`src/rtl/id_ex_operand_stage_pkg.sv`:
```
// id_ex_operand_stage_pkg: ALU opcodes, reset constants and ID/EX register layout
package id_ex_operand_stage_pkg;
  localparam logic [5:0] OP_SLL  = 6'h00;
  localparam logic [5:0] OP_SRL  = 6'h02;
  localparam logic [5:0] OP_SRA  = 6'h03;
  localparam logic [5:0] OP_ADD  = 6'h20;
  localparam logic [5:0] OP_ADDU = 6'h21;
  localparam logic [5:0] OP_SUB  = 6'h22;
  localparam logic [5:0] OP_SUBU = 6'h23;
  localparam logic [5:0] OP_OR   = 6'h25;
  localparam logic [5:0] DEF_BUBBLE_OP = OP_ADDU;
  localparam logic [31:0] DEF_RESET_PC = 32'h0000_3000;
  typedef struct packed {
    logic        valid;
    logic [31:0] pc;
    logic [31:0] rs_data;
    logic [31:0] rt_data;
    logic [31:0] imm32;
    logic [4:0]  shamt;
    logic [4:0]  rs;
    logic [4:0]  rt;
    logic [4:0]  wa;
    logic [5:0]  alu_op;
    logic        b_imm;
    logic        shift_imm;
    logic        shift_var;
    logic        reg_write;
    logic        mem_read;
  } ex_regs_t;
endpackage

```
`src/rtl/id_ex_operand_stage_fwd_sel.sv`:
```
// id_ex_operand_stage_fwd_sel: forwarding mux for one source register; EX/MEM beats MEM/WB, $0 never forwarded
module id_ex_operand_stage_fwd_sel (
  input  logic [4:0]  r,
  input  logic [31:0] reg_val,
  input  logic [4:0]  mem_wa,
  input  logic        mem_we,
  input  logic [31:0] mem_data,
  input  logic [4:0]  wb_wa,
  input  logic        wb_we,
  input  logic [31:0] wb_data,
  output logic [31:0] val
);
  always_comb
    val = (r != 5'd0 && mem_we && mem_wa == r) ? mem_data :
          (r != 5'd0 && wb_we && wb_wa == r)   ? wb_data  : reg_val;
endmodule

```
`src/rtl/id_ex_operand_stage.sv`:
```
// id_ex_operand_stage: ID/EX pipeline register with forwarded ALU operand selection and load-use detection
module id_ex_operand_stage
  import id_ex_operand_stage_pkg::*;
#(
  parameter logic [31:0] RESET_PC  = DEF_RESET_PC,
  parameter logic [5:0]  BUBBLE_OP = DEF_BUBBLE_OP
) (
  input  logic        clk,
  input  logic        rst_n,
  input  logic        stall,
  input  logic        flush,
  input  logic        id_valid,
  input  logic [31:0] id_pc,
  input  logic [31:0] id_rs_data,
  input  logic [31:0] id_rt_data,
  input  logic [31:0] id_imm32,
  input  logic [4:0]  id_shamt,
  input  logic [4:0]  id_rs,
  input  logic [4:0]  id_rt,
  input  logic        id_use_rs,
  input  logic        id_use_rt,
  input  logic [4:0]  id_wa,
  input  logic [5:0]  id_alu_op,
  input  logic        id_b_imm,
  input  logic        id_shift_imm,
  input  logic        id_shift_var,
  input  logic        id_reg_write,
  input  logic        id_mem_read,
  input  logic [4:0]  mem_wa,
  input  logic        mem_we,
  input  logic [31:0] mem_fwd_data,
  input  logic [4:0]  wb_wa,
  input  logic        wb_we,
  input  logic [31:0] wb_data,
  output logic [31:0] alu_x,
  output logic [31:0] alu_y,
  output logic [5:0]  alu_op,
  output logic        ex_valid,
  output logic [31:0] ex_pc,
  output logic [4:0]  ex_wa,
  output logic        ex_reg_write,
  output logic        ex_mem_read,
  output logic [31:0] ex_store_data,
  output logic        load_use_stall
);
  localparam ex_regs_t BUBBLE = '{1'b0, RESET_PC, 32'd0, 32'd0, 32'd0, 5'd0, 5'd0, 5'd0, 5'd0,
                                  BUBBLE_OP, 1'b0, 1'b0, 1'b0, 1'b0, 1'b0};
  ex_regs_t q;
  ex_regs_t cap;
  logic [31:0] fwd_rs;
  logic [31:0] fwd_rt;
  always_comb
    cap = id_valid ? '{1'b1, id_pc, id_rs_data, id_rt_data, id_imm32, id_shamt, id_rs, id_rt, id_wa,
                       id_alu_op, id_b_imm, id_shift_imm, id_shift_var, id_reg_write, id_mem_read}
                   : BUBBLE;
  always_ff @(posedge clk or negedge rst_n)
    if (!rst_n) q <= BUBBLE;
    else if (flush) q <= BUBBLE;
    else if (!stall) q <= cap;
  id_ex_operand_stage_fwd_sel u_fwd_rs (
    .r(q.rs), .reg_val(q.rs_data), .mem_wa(mem_wa), .mem_we(mem_we), .mem_data(mem_fwd_data),
    .wb_wa(wb_wa), .wb_we(wb_we), .wb_data(wb_data), .val(fwd_rs)
  );
  id_ex_operand_stage_fwd_sel u_fwd_rt (
    .r(q.rt), .reg_val(q.rt_data), .mem_wa(mem_wa), .mem_we(mem_we), .mem_data(mem_fwd_data),
    .wb_wa(wb_wa), .wb_we(wb_we), .wb_data(wb_data), .val(fwd_rt)
  );
  // shifts take the shifted value from rt; shift_imm outranks shift_var
  always_comb begin
    alu_x = (q.shift_imm || q.shift_var) ? fwd_rt : fwd_rs;
    alu_y = q.shift_imm ? {27'b0, q.shamt} : q.shift_var ? fwd_rs : q.b_imm ? q.imm32 : fwd_rt;
  end
  assign alu_op         = q.alu_op;
  assign ex_valid       = q.valid;
  assign ex_pc          = q.pc;
  assign ex_wa          = q.wa;
  assign ex_reg_write   = q.reg_write;
  assign ex_mem_read    = q.mem_read;
  assign ex_store_data  = fwd_rt;
  assign load_use_stall = q.valid & q.mem_read & (q.wa != 5'd0) & id_valid &
                          ((id_use_rs & (id_rs == q.wa)) | (id_use_rt & (id_rt == q.wa)));
endmodule

```
`config.mk`:
```
export PLATFORM = asap7
export DESIGN_NAME = id_ex_operand_stage
export DESIGN_NICKNAME = d
export VERILOG_FILES = /design/src/rtl/id_ex_operand_stage_pkg.sv /design/src/rtl/id_ex_operand_stage_fwd_sel.sv /design/src/rtl/id_ex_operand_stage.sv
export SDC_FILE = /design/constraint.sdc
export NUM_CORES = 1
export LEC_CHECK = 0
export ABC_CLOCK_PERIOD_IN_PS = 980
export BUFFER_PORTS_ARGS = -buffer_cell BUFx4_ASAP7_75t_R
export CORE_MARGIN = 2.5
export CORE_UTILIZATION = 35
export CORNER = WC
export DETAILED_ROUTE_END_ITERATION = 8
export PLACE_DENSITY = 0.61
export SYNTH_ARGS = -nofsm -noshare
export SYNTH_HDL_FRONTEND = slang
export SYNTH_SLANG_ARGS = --single-unit
```
`constraint.sdc`:
```
# times in ps, capacitances in fF
create_clock -name clk -period 980 [get_ports clk]
set_input_delay 196 -clock clk [delete_from_list [all_inputs] [get_ports clk]]
set_output_delay 196 -clock clk [all_outputs]
set_load 2 [all_outputs]
```
==> summary.md, run 1 <==
The flow ran to the end, and the final reports show no timing, DRC or antenna violations. The detail route stage leaves a number of antenna-violating nets equal to 0. The end of the critical path is alu_y[21].

The H-tree was split into 4 levels. VDD sags by at most 1220 uV. The placer congestion estimate was 0.569; the number of clock buffers inserted by TritonCTS was 17.

Data on the critical path is required at its endpoint by 784 ps. Detailed routing inserted a total of 13300 vias. For the routing usage on M4, the log shows 6.68%.

The type of element capturing the critical path was an output port. The port buffer count came out at 384. After legalization and detailed placement, the total HPWL measured 4180 um.

The average wire per cell in the routed design is 3.39 um. The number of cells on the worst reg-to-reg path is 3. The layer flagged by global routing as most heavily used is M2. In this run the standard cell core region covers 451 um2.

The run gives 0 ps as the clock tree skew after final layout. The share of the Yosys chip area taken by registers is 37.4%. The design draws 0.000378 W.

Number of buffers inserted by post-CTS setup repair: 0. For the clock latency reported for the late side of the worst-skew pair, the log shows 118 ps. The final wirelength was 5700 um; the final critical delay including setup and external delays was 926 ps.

Global routing finished with a remaining overflow of 0. The first global-routing pass estimated 7930 um of wire. For the warning count from the yosys run, the log shows 1. The final number of max-transition violations came out at 0. Pin placement for this block handled 385 I/O pins. The antenna diode count is 0. The count of final hold-check violations is 0. The type of the setup path with the least slack was reg -> out.

The post-route non-filler standard cell count is 1685. The worst setup path is launched from a flip-flop. For this run, the share of the core covered by cells in the final layout is 43.5%. For the pin with the worst max-slew slack, the measured transition is 249 ps. The post-synthesis area per instance is 0.128 um2, and the total power per unit cell area is 1930 nW/um2. Along the worst path, the maximum fanout reaches 32. Summing every instance area after synthesis gives 162 um2. Measured against its own limit, the worst slew margin works out to 22.2%.

The fraction of the cycle the final worst path needs is 94.5%. Derived from the worst setup path, the maximum achievable clock frequency is 1080 MHz. For this configuration, the core starts out at a cell density of 35.9%. The worst reg-to-reg setup slack was 542 ps. After synthesis, the netlist uses 34 different library cells.

The synthesized design contains 160 register bits. The fraction of layout cells with a size suffix above 1 was 39.8%. In this run the critical register-to-register path is captured at q[2]. For the M2 global-route usage, the log shows 18.5%.

The die is 26.5 um tall. In the global route stage, overall resource usage came out at 9.43%. STA puts the critical path data arrival time at 730 ps. The number of detailed-route iterations in the first pass came out at 4.

After clock tree synthesis, the repair step resized 0 gates. The tree is rooted in a BUFx8_ASAP7_75t_R. The total number of clock tree sinks came out at 160. In this run the worst setup path begins at q[23]. Setup repair after global routing left no endpoint under its margin. The horizontal extent of the die was 26.5 um; the final setup violation count was 0. The analysis attributes to cell leakage a power of 2430 nW.

The post-detailed-route DRC marker count was 0; the global-route track usage on M3 was 16.2%. The tool flagged a number of max-cap violations equal to 0. The via count of the first global-routing pass was 11900. Counting along the longest clock path gives a buffer depth of 2. The number of violations reported at the end of detailed-routing iteration 0 is 421, and the cts-stage hold buffer count is 0. The floorplan step defined a die boundary enclosing 703 um2.

Dividing the detail-routed via count by the number of cells gives 7.87. TritonCTS built the clock tree. The run gives 0 ps as the accumulated negative setup slack. The area growth from synthesis to layout is 21.1%. Clock-pin slew was measured on the worst setup and hold paths at 23 ps. The logs give 1758 for the number of nets in the layout and 1653 for the cell count after placement. The pin count of the biggest net entering global routing came out at 109. The floorplan has 78 rows. The startpoint identified for the worst register-to-register timing path is q[2]. The run gives 1264 as the gate count of the mapped netlist.

The path class of the tightest hold or removal check is reg -> reg. Hold timing on the final database bottoms out at a slack of 83.8 ps.
-- per-stage QoR --
stage               setup slack (ps)  area [um2]
floorplan                        192         169
global placement                80.4         188
detailed placement              80.1         188
CTS                             53.6         196
global route                    27.4         196
finish                          53.9         196
-- sequential cells by signal (all words and copies together) (netlist names) --
register	cells
q	114
ex_pc	32
alu_op	6
ex_wa	5
ex_mem_read	1
ex_reg_write	1
ex_valid	1
-- where the power goes --
group          switching [W]  leakage, nW  internal [W]  total [W]
sequential        0.00000301          310      0.000100   0.000103
clock              0.0000761          146      0.000103   0.000179
combinational      0.0000446         1970     0.0000493  0.0000958
total               0.000124         2430      0.000252   0.000378
-- how the worst min path moves through the flow --
stage / slack (ps) / depth (start not counted) / start / to
finish: 84 / 1 / ex_pc[12] / ex_pc[12]
global route: 81 / 1 / rst_n / q[41]
CTS: 84 / 1 / alu_op[0] / alu_op[0]
detailed placement: 84 / 1 / alu_op[0] / alu_op[0]
global placement: 83 / 1 / alu_op[0] / alu_op[0]
floorplan: 80 / 1 / alu_op[0] / alu_op[0]
-- synth_stat cells (all sizes together) --
cell type / count / share of area, %
OA222: 5 / 0.54
AOI21: 32 / 2.3
OR5: 2 / 0.15
NOR3: 1 / 0.099
DFFASRHQN: 160 / 37
AO32: 156 / 11
XNOR2: 15 / 1.5
OR2: 1 / 0.054
AOI22: 4 / 0.36
AND5: 4 / 0.29
OA22: 5 / 0.45
BUF: 335 / 17
AO21: 125 / 6.7
NOR2: 8 / 0.47
OAI21: 1 / 0.072
INV: 169 / 4.6
OR3: 60 / 3.2
XOR2: 13 / 1.3
TIEHI: 1 / 0.027
AND3: 33 / 1.8
OA211: 54 / 3.9
OR4: 1 / 0.063
OA21: 2 / 0.13
AND2: 39 / 2.1
OA31: 32 / 4.3
NAND2: 3 / 0.16
AND4: 3 / 0.19
-- layout make-up --
class	instances	area [um2]
fillers	2288	255
multi-input cells	599	67.2
clock buffers	19	5.55
well taps	156	4.55
tie cells	160	7.00
inverters	169	7.46
repair buffers	409	41.6
clock inverters	13	2.30
flip-flops and latches	160	60.7
-- layer usage --
layer / routed length, um / vias to the layer above
M1: - / 4595
M2: 1870 / 7279
M5: 521 / 0
M4: 950 / 254
M6: 0 / 0
M7: 0 / -
M3: 2360 / 1139
-- kinds of logic after synthesis --
logic type / Yosys count / share of synthesized area [%]
and+or+nand+nor: 155 / 8.60
other: 1 / 0.0270
xor gates and xnor gates: 28 / 2.81
AOI/OAI and AO/OA: 416 / 30.0
DFF: 160 / 37.4
buffers and inverters: 504 / 21.1
-- placed cells by master (no fill, tap or decap), drive strengths merged, types with 4 or more instances in the layout --
cell type  synthesis  final
AND2              39     39
AND3              33     33
AND5               4      4
AO21             125    125
AO32             156    156
AOI21             32     32
AOI22              4      4
BUF              335    428
CKINVDC            0      4
DFFASRHQN        160    160
INV              169    178
NOR2               8      8
OA211             54     54
OA22               5      5
OA222              5      5
OA31              32     32
OR3               60     60
TIEHI              1    160
XNOR2             15     15
XOR2              13     13
-- critical path, stage by stage (launching register included) --
cell and delay [ps]:
DFFASRHQNx1_ASAP7_75t_R 119, AND5x1_ASAP7_75t_R 59, OR5x1_ASAP7_75t_R 84, OR2x2_ASAP7_75t_R 98
OA211x2_ASAP7_75t_R 101, AO21x1_ASAP7_75t_R 38, OA211x2_ASAP7_75t_R 49, BUFx4_ASAP7_75t_R 46
Power figures use the tool's default switching activity.
==> run 2, diff against run 1 <==
- BUFFER_PORTS_ARGS: -buffer_cell BUFx4_ASAP7_75t_R -> -buffer_cell BUFx2_ASAP7_75t_R
- SLEW_MARGIN: not set -> 25
==> summary.md, run 2 (synthesized netlist as in run 1, its figures left out) <==
The run finished with clean final reports. The root buffer cell is BUFx8_ASAP7_75t_R. The die covers 703 um2.

For the number of nets with antenna violations after routing, the log shows 0. The tools report the critical path launch point type as a flip-flop. Along the worst path, the maximum fanout reaches 32. End point of the most critical hold path: ex_pc[12].

TritonCTS built the clock tree. On the final layout, the worst clock skew is 0 ps. The internal power of the cells totals 0.000242 W. The run gives 0 as the number of gates resized after CTS.

The run gives 0.566 as the placer congestion estimate. The register with the most flip-flops in the layout has 114 of them. For the pin count of the biggest net entering global routing, the log shows 111.

Post-CTS timing repair inserted 0 buffers for setup. The run gives 13400 as the total via count after detailed routing. Leaving out fill and tap cells, the most frequent cell in the layout is BUFx2_ASAP7_75t_R.

Endpoint of the worst-slack reg-to-reg timing path: q[2]. The run gives 86.9 ps as the worst slack at placement. Data on the critical path arrives at its endpoint at 730 ps. The tools report the worst slew margin relative to its limit as 26.3%. In the final design database the tool counted 1772 nets. The via density per instance came out at 7.91.

The antenna diode count is 0. The cell depth of the worst flop-to-flop path works out to 3. The final critical path takes up 94.5% of the cycle.

Combinational logic is responsible for 23.4% of the overall power. In this run the power density over the cells is 1960 nW/um2. At the worst endpoint, the required time is 784 ps. The slew at the pin closest to its max-slew limit was 236 ps; the global-route total usage across every layer was 9.42%. The area growth from synthesis to layout is 15.9%.

The type of the setup path with the least slack was reg -> out. Of the total power, the clock network draws 48.4%. Detailed routing placed a total of 2370 um of wire on M3.

In this run switching power makes up 33.7% of total power. 385 I/O pins were placed. Traced cell by cell, the critical path runs through AND5x1 -> OR5x1 -> OR2x2 -> OA211x2 -> AO21x1 -> OA211x2 -> BUFx2.

In this run the horizontal extent of the chip is 26.5 um. Setup repair after global routing left no endpoint under its margin. The critical-path cell with the highest stage delay was DFFASRHQNx1_ASAP7_75t_R. Among the stages of the critical path, the cell type that occurs most often is OA211x2_ASAP7_75t_R. The final critical delay including setup and external delays was 926 ps; the starting utilization of the core area was 35.9%.

The final layout contains routed wiring with a total length of 5680 um. The clock tree synthesis step divided the H-tree into 4 levels. The run gives 0 as the final number of max-transition violations. The count of cells along the worst hold path works out to 1. Timing would allow up to 1080 MHz. For the first-pass GRT wire length, the log shows 7950 um. Across the run, the number of max-cap violations was 0.

The total overflow left after global routing is 0. The initialized floorplan defines 78 standard-cell rows. The fraction of layout cells with a size suffix above 1 is 40.3%. In this run, flip-flops and latches consume 28.2% of the power. Across the VDD grid, the largest voltage drop is 1440 uV. For this run, the share of the core covered by cells in the final layout is 41.6%. The accumulated negative setup slack was 0 ps; the die extent in y was 26.5 um. The register containing the most flip-flops in the final layout is q.

Dividing the detail-routed wire length by the instance count gives 3.35 um. Setup violations remaining at the end of the flow were counted as 0. In this run the most critical hold path is launched from ex_pc[12]. The count of final hold-check violations came out at 0.

The launching point of the worst reg2reg path was q[2]. The run gives 54.1 ps as the final worst-path setup slack. The library cells used most frequently in the layout, excluding fill and tap cells, are BUFx2_ASAP7_75t_R, INVx1_ASAP7_75t_R, DFFASRHQNx1_ASAP7_75t_R, TIEHIx1_ASAP7_75t_R, AO32x1_ASAP7_75t_R.

For the number of violations reported at the end of detailed-routing iteration 0, the log shows 389. The run gives 160 as the total number of clock tree sinks. The cts-stage hold buffer count is 0. The longest clock path from root to sink contains 2 buffers. The worst hold path belongs to the class reg -> reg. The post-detailed-route DRC marker count was 0; the clock-pin slew on the worst setup and hold paths was 21 ps. Port buffering added 384 buffers. The number of clock buffers added by TritonCTS is 17. The later pin in the worst-skew pair is clocked with a latency of 118 ps. Registers take 60.7 um2.

Summed over all nets, wire length on M4 after detailed routing comes to 940 um. The via count of the first global-routing pass was 12000; the power dissipated by switching net loads was 0.000124 W. The tools report the placeable core region as 451 um2. The logs give 67.2 um2 for the area of the multi-input gates and 4 for the number of detailed-route iterations in the first pass. The filler cells instantiated in the layout total 2315. Summed over all cells, the static leakage comes to 2130 nW. The worst register-to-register path has a setup slack of 535 ps. The largest single stage delay on the critical path is 120 ps.

The type of element capturing the critical path was an output port. The wire length on M2 is 1890 um, and the detailed placer's ending HPWL is 4190 um.
==> run 2: worst max path at each step <==
| stage | cells past startpoint | slack [ps] | endpoint | startpoint |
|---|---|---|---|---|
| after floorplan | 9 | 192 | alu_y[11] | wb_wa[0] |
| after global placement | 8 | 89 | alu_y[31] | mem_wa[0] |
| after detailed placement | 8 | 87 | alu_y[31] | mem_wa[0] |
| after CTS | 7 | 58 | alu_y[31] | q[23] |
| after global routing | 7 | 34 | alu_y[28] | q[23] |
| final | 7 | 54 | alu_y[28] | q[23] |
==> run 2: cell type report <==
| class | count | share of cell area, % |
|---|---|---|
| Clock buffer | 18 | 2.93 |
| Tap cell | 156 | 2.42 |
| Tie cell | 160 | 3.72 |
| Timing Repair Buffer | 423 | 17.7 |
| Inverter | 169 | 3.97 |
| Clock inverter | 13 | 1.23 |
| Sequential cell | 160 | 32.3 |
| Multi-Input combinational cell | 599 | 35.7 |
==> run 2: per-layer routing <==
| layer | vias up | share of wire (%) | track usage [%] |
|---|---|---|---|
| M7 | - | 0 | 0 |
| M6 | 0 | 0 | 0 |
| M5 | 2 | 8.3 | 4.97 |
| M4 | 249 | 17 | 6.59 |
| M3 | 1190 | 42 | 16.2 |
| M2 | 7377 | 33 | 19.2 |
| M1 | 4621 | - | - |
==> run 2: power by group through the flow <==
stage               Combinational (W)  Clock [W]  Sequential [W]
floorplan                   0.0000642          0        0.000105
global placement            0.0000835          0        0.000105
detailed placement          0.0000842          0        0.000105
CTS                         0.0000843   0.000181        0.000103
global route                0.0000901   0.000187        0.000104
finish                      0.0000859   0.000178        0.000103
==> run 2: worst max-delay path: cells and delay by family (launching register included) <==
kind                   cells  cell delay, ps
buffers and inverters      1              39
AND/OR/NAND/NOR            3             245
AO/OA/AOI/OAI              3             191
flip-flops                 1             120
==> run 2: stage by stage <==
stage	std cells	instance area, um2	hold slack [ps]	total power, W
after floorplan	1423	169	80.3	0.000169
after global placement	1655	178	82.9	0.000189
after detailed placement	1657	178	84.8	0.000190
after CTS	1688	186	84.7	0.000369
after global routing	1698	188	85.9	0.000381
final	1698	188	83.5	0.000367
==> run 3, diff against run 2 <==
- CELL_PAD_IN_SITES_DETAIL_PLACEMENT: not set -> 0
- CELL_PAD_IN_SITES_GLOBAL_PLACEMENT: not set -> 1
- PLACE_DENSITY: 0.61 -> 0.75
==> summary.md, run 3 (synthesized netlist as in run 1, its figures left out) <==
The maximum count of clock buffers along a single path is 2, and the via count of the first global-routing pass is 12100. The count of nets left with antenna violations once routing finished came out at 0. Gates resized during post-CTS repair numbered 0. Traced cell by cell, the critical path runs through AND5x1 -> OR5x1 -> OR2x2 -> OA211x2 -> AO21x1 -> OA211x2 -> BUFx2.

Setup repair after global routing left no endpoint under its margin. The horizontal extent of the die is 26.5 um. q holds more flip-flops than any other register. Summed over all nets, the half-perimeter wirelength after detailed placement is 4250 um. The logs give 378 for the number of violations reported at the end of detailed-routing iteration 0 and 1765 for the number of nets in the layout. Hold repair after CTS inserted 0 buffers. The buffers plus inverters on the worst setup path was 1. The cell family contributing the most delay on the critical path was simple AND/OR/NAND/NOR gates. The commonest non-fill, non-tap cell in the layout was BUFx2_ASAP7_75t_R. For this design the static power due to leakage is 2070 nW. The number of clock buffers added by TritonCTS is 17.

The clock tree skew after final layout is 0 ps, and the die area is 703 um2. Measured along the y axis, the die boundary spans 26.5 um. The tree is rooted in a BUFx8_ASAP7_75t_R. Design internal power: 0.000241 W.

The run finished with clean final reports. The cell depth of the worst flop-to-flop path works out to 2. The run gives 9.47% as the global-route total usage across every layer.

The fraction of layout cells with a size suffix above 1 is 40.0%. The average wire per cell in the routed design works out to 3.37 um. The initial utilization of the core area, before any placement, comes to 35.9%. The count of final hold-check violations is 0, and the power share of the clock group is 48.6%. The area growth from synthesis to final layout works out to 15.2%. The total placed instance area is 178 um2. The core region is 451 um2. The worst path needs 928 ps of the cycle, external delays included. Pin placement for this block handled 385 I/O pins. Power dissipated by switching net loads: 0.000124 W.

Max-cap violations in this run came to 0. In the layout the commonest cells are BUFx2_ASAP7_75t_R, INVx1_ASAP7_75t_R, DFFASRHQNx1_ASAP7_75t_R, TIEHIx1_ASAP7_75t_R, AO32x1_ASAP7_75t_R. The clock tree synthesis step divided the H-tree into 4 levels. After global routing, the most crowded layer is M2. Net switching is 33.7% of the power.

With fillers left out, the area of the finished cells amounts to 187 um2. The largest individual stage delay along the critical path comes from the cell DFFASRHQNx1_ASAP7_75t_R. For this block, the routed nets add up to 5700 um of wire. The share of total power dissipated in sequential elements is 28.2%. The slew at the pin closest to its max-slew limit works out to 228 ps. The tools report the type of element capturing the critical path as an output port. The first-pass GRT wire length was 7970 um; the final number of max-transition violations was 0. Global routing consumed, on the M4 layer, 6.83% of the routing resources. The number of antenna diodes in the final layout is 0. The clock drives 160 sinks.

Data on the critical path is required at its endpoint by 784 ps. In this run the worst hold path is classified as in -> async. Routability-driven placement finished with a final weighted congestion of 0.555. The tools report the share of total power in combinational logic as 23.2%.

The register with the most flip-flops in the layout has 114 of them. For this run, the slowest stage of the critical path takes 119 ps. STA classifies the critical path startpoint as a flip-flop. TritonCTS built the clock tree. Global routing consumed, on the M3 layer, 16.2% of the routing resources. The total via count after detailed routing is 13400, and the maximum clock frequency is 1080 MHz.

The critical path crosses 7 cells after its start point. The worst slew margin relative to its limit came out at 28.8%. Row generation in the floorplan step produced 78 rows. Setup violations remaining at the end of the flow were counted as 0. The remaining global-route overflow is 0, and the peak fanout along the critical path is 32. The run gives 732 ps as the worst endpoint data arrival time.

Dividing the detail-routed via count by the number of cells gives 7.90. The worst-case IR drop observed on VDD is 1270 uV. After clock tree synthesis, the setup repair step added 0 buffers. The fraction of the cycle the final worst path needs was 94.7%; the clock latency reported for the late side of the worst-skew pair was 119 ps. The type of the setup path with the least slack was reg -> out.

Entering global routing, the biggest net connects 104 pins. The port buffer count was 384. Total power per unit cell area: 1960 nW/um2. After detailed routing, the number of remaining DRC violations is 0. The tools report the number of detailed-route iterations in the first pass as 4.

After clock tree synthesis, the clock-pin slew on the worst setup and hold paths is 21 ps. For the final routed database, the setup TNS stands at 0 ps. In the global route stage, M2 resource usage came out at 18.7%.

Dominant cell type by count on the critical path: OA211x2_ASAP7_75t_R.
[run 3: changes by cell type in the layout (fill, tap and decap cells not counted)]
cell,delta
INVx3_ASAP7_75t_R,+1
BUFx3_ASAP7_75t_R,+2
CKINVDCx8_ASAP7_75t_R,+1
BUFx6f_ASAP7_75t_R,-6
INVx6_ASAP7_75t_R,-2
CKINVDCx6p67_ASAP7_75t_R,-1
BUFx10_ASAP7_75t_R,-5
BUFx8_ASAP7_75t_R,+1
CKINVDCx5p33_ASAP7_75t_R,+1
BUFx5_ASAP7_75t_R,+2
[run 3: power by group through the flow]
stage	Sequential [W]	Combinational (W)	Clock (W)
floorplan	0.000105	0.0000642	0
global placement	0.000105	0.0000833	0
detailed placement	0.000106	0.0000841	0
CTS	0.000104	0.0000843	0.000182
global route	0.000104	0.0000894	0.000188
finish	0.000103	0.0000850	0.000178
[run 3: worst reg2reg max path: cells and delay by family (launching register included)]
kind / cells / stage delay, ps
AOI/OAI and AO/OA: 1 / 72
buffers and inverters: 1 / 114
DFF: 1 / 108
[run 3: layout make-up]
class | instances | area (um2)
fillers | 2348 | 265
flip-flops and latches | 160 | 60.7
inverters | 169 | 7.46
well taps | 156 | 4.55
multi-input cells | 599 | 67.2
tie cells | 160 | 7.00
clock buffers | 19 | 5.55
clock inverters | 13 | 2.43
repair buffers | 416 | 31.9
[run 3: final timing paths]
| path | from | end | slack (ps) |
|---|---|---|---|
| min | rst_n | q[44] | 84 |
| min reg2reg | alu_op[0] | alu_op[0] | 84 |
| max in group asynchronous | rst_n | q[57] | 626 |
| min in group clk | alu_op[0] | alu_op[0] | 84 |
| max reg2reg | q[2] | q[2] | 659 |
| max | q[23] | alu_y[24] | 52 |
[run 3: routing by layer]
layer / vias to the layer above / wire length, um
M1: 4609 / -
M2: 7357 / 1860
M3: 1123 / 2360
M4: 276 / 969
M5: 2 / 518
M6: 0 / 0
M7: - / 0
[run 3: stage by stage]
| step | total power [W] | worst slack (ps) | utilization (%) | instances | hold WS (ps) |
|---|---|---|---|---|---|
| 6_report | 0.000366 | 52.1 | 41.4 | 1692 | 83.6 |
| 5_1_grt | 0.000381 | 36.0 | 41.4 | 1692 | 77.5 |
| 4_1_cts | 0.000369 | 60.2 | 41.1 | 1688 | 84.2 |
| 3_5_place_dp | 0.000190 | 89.1 | 39.4 | 1656 | 84.3 |
| 3_3_place_gp | 0.000189 | 91.5 | 39.3 | 1654 | 83.1 |
| 2_1_floorplan | 0.000169 | 192 | - | 1423 | 80.3 |
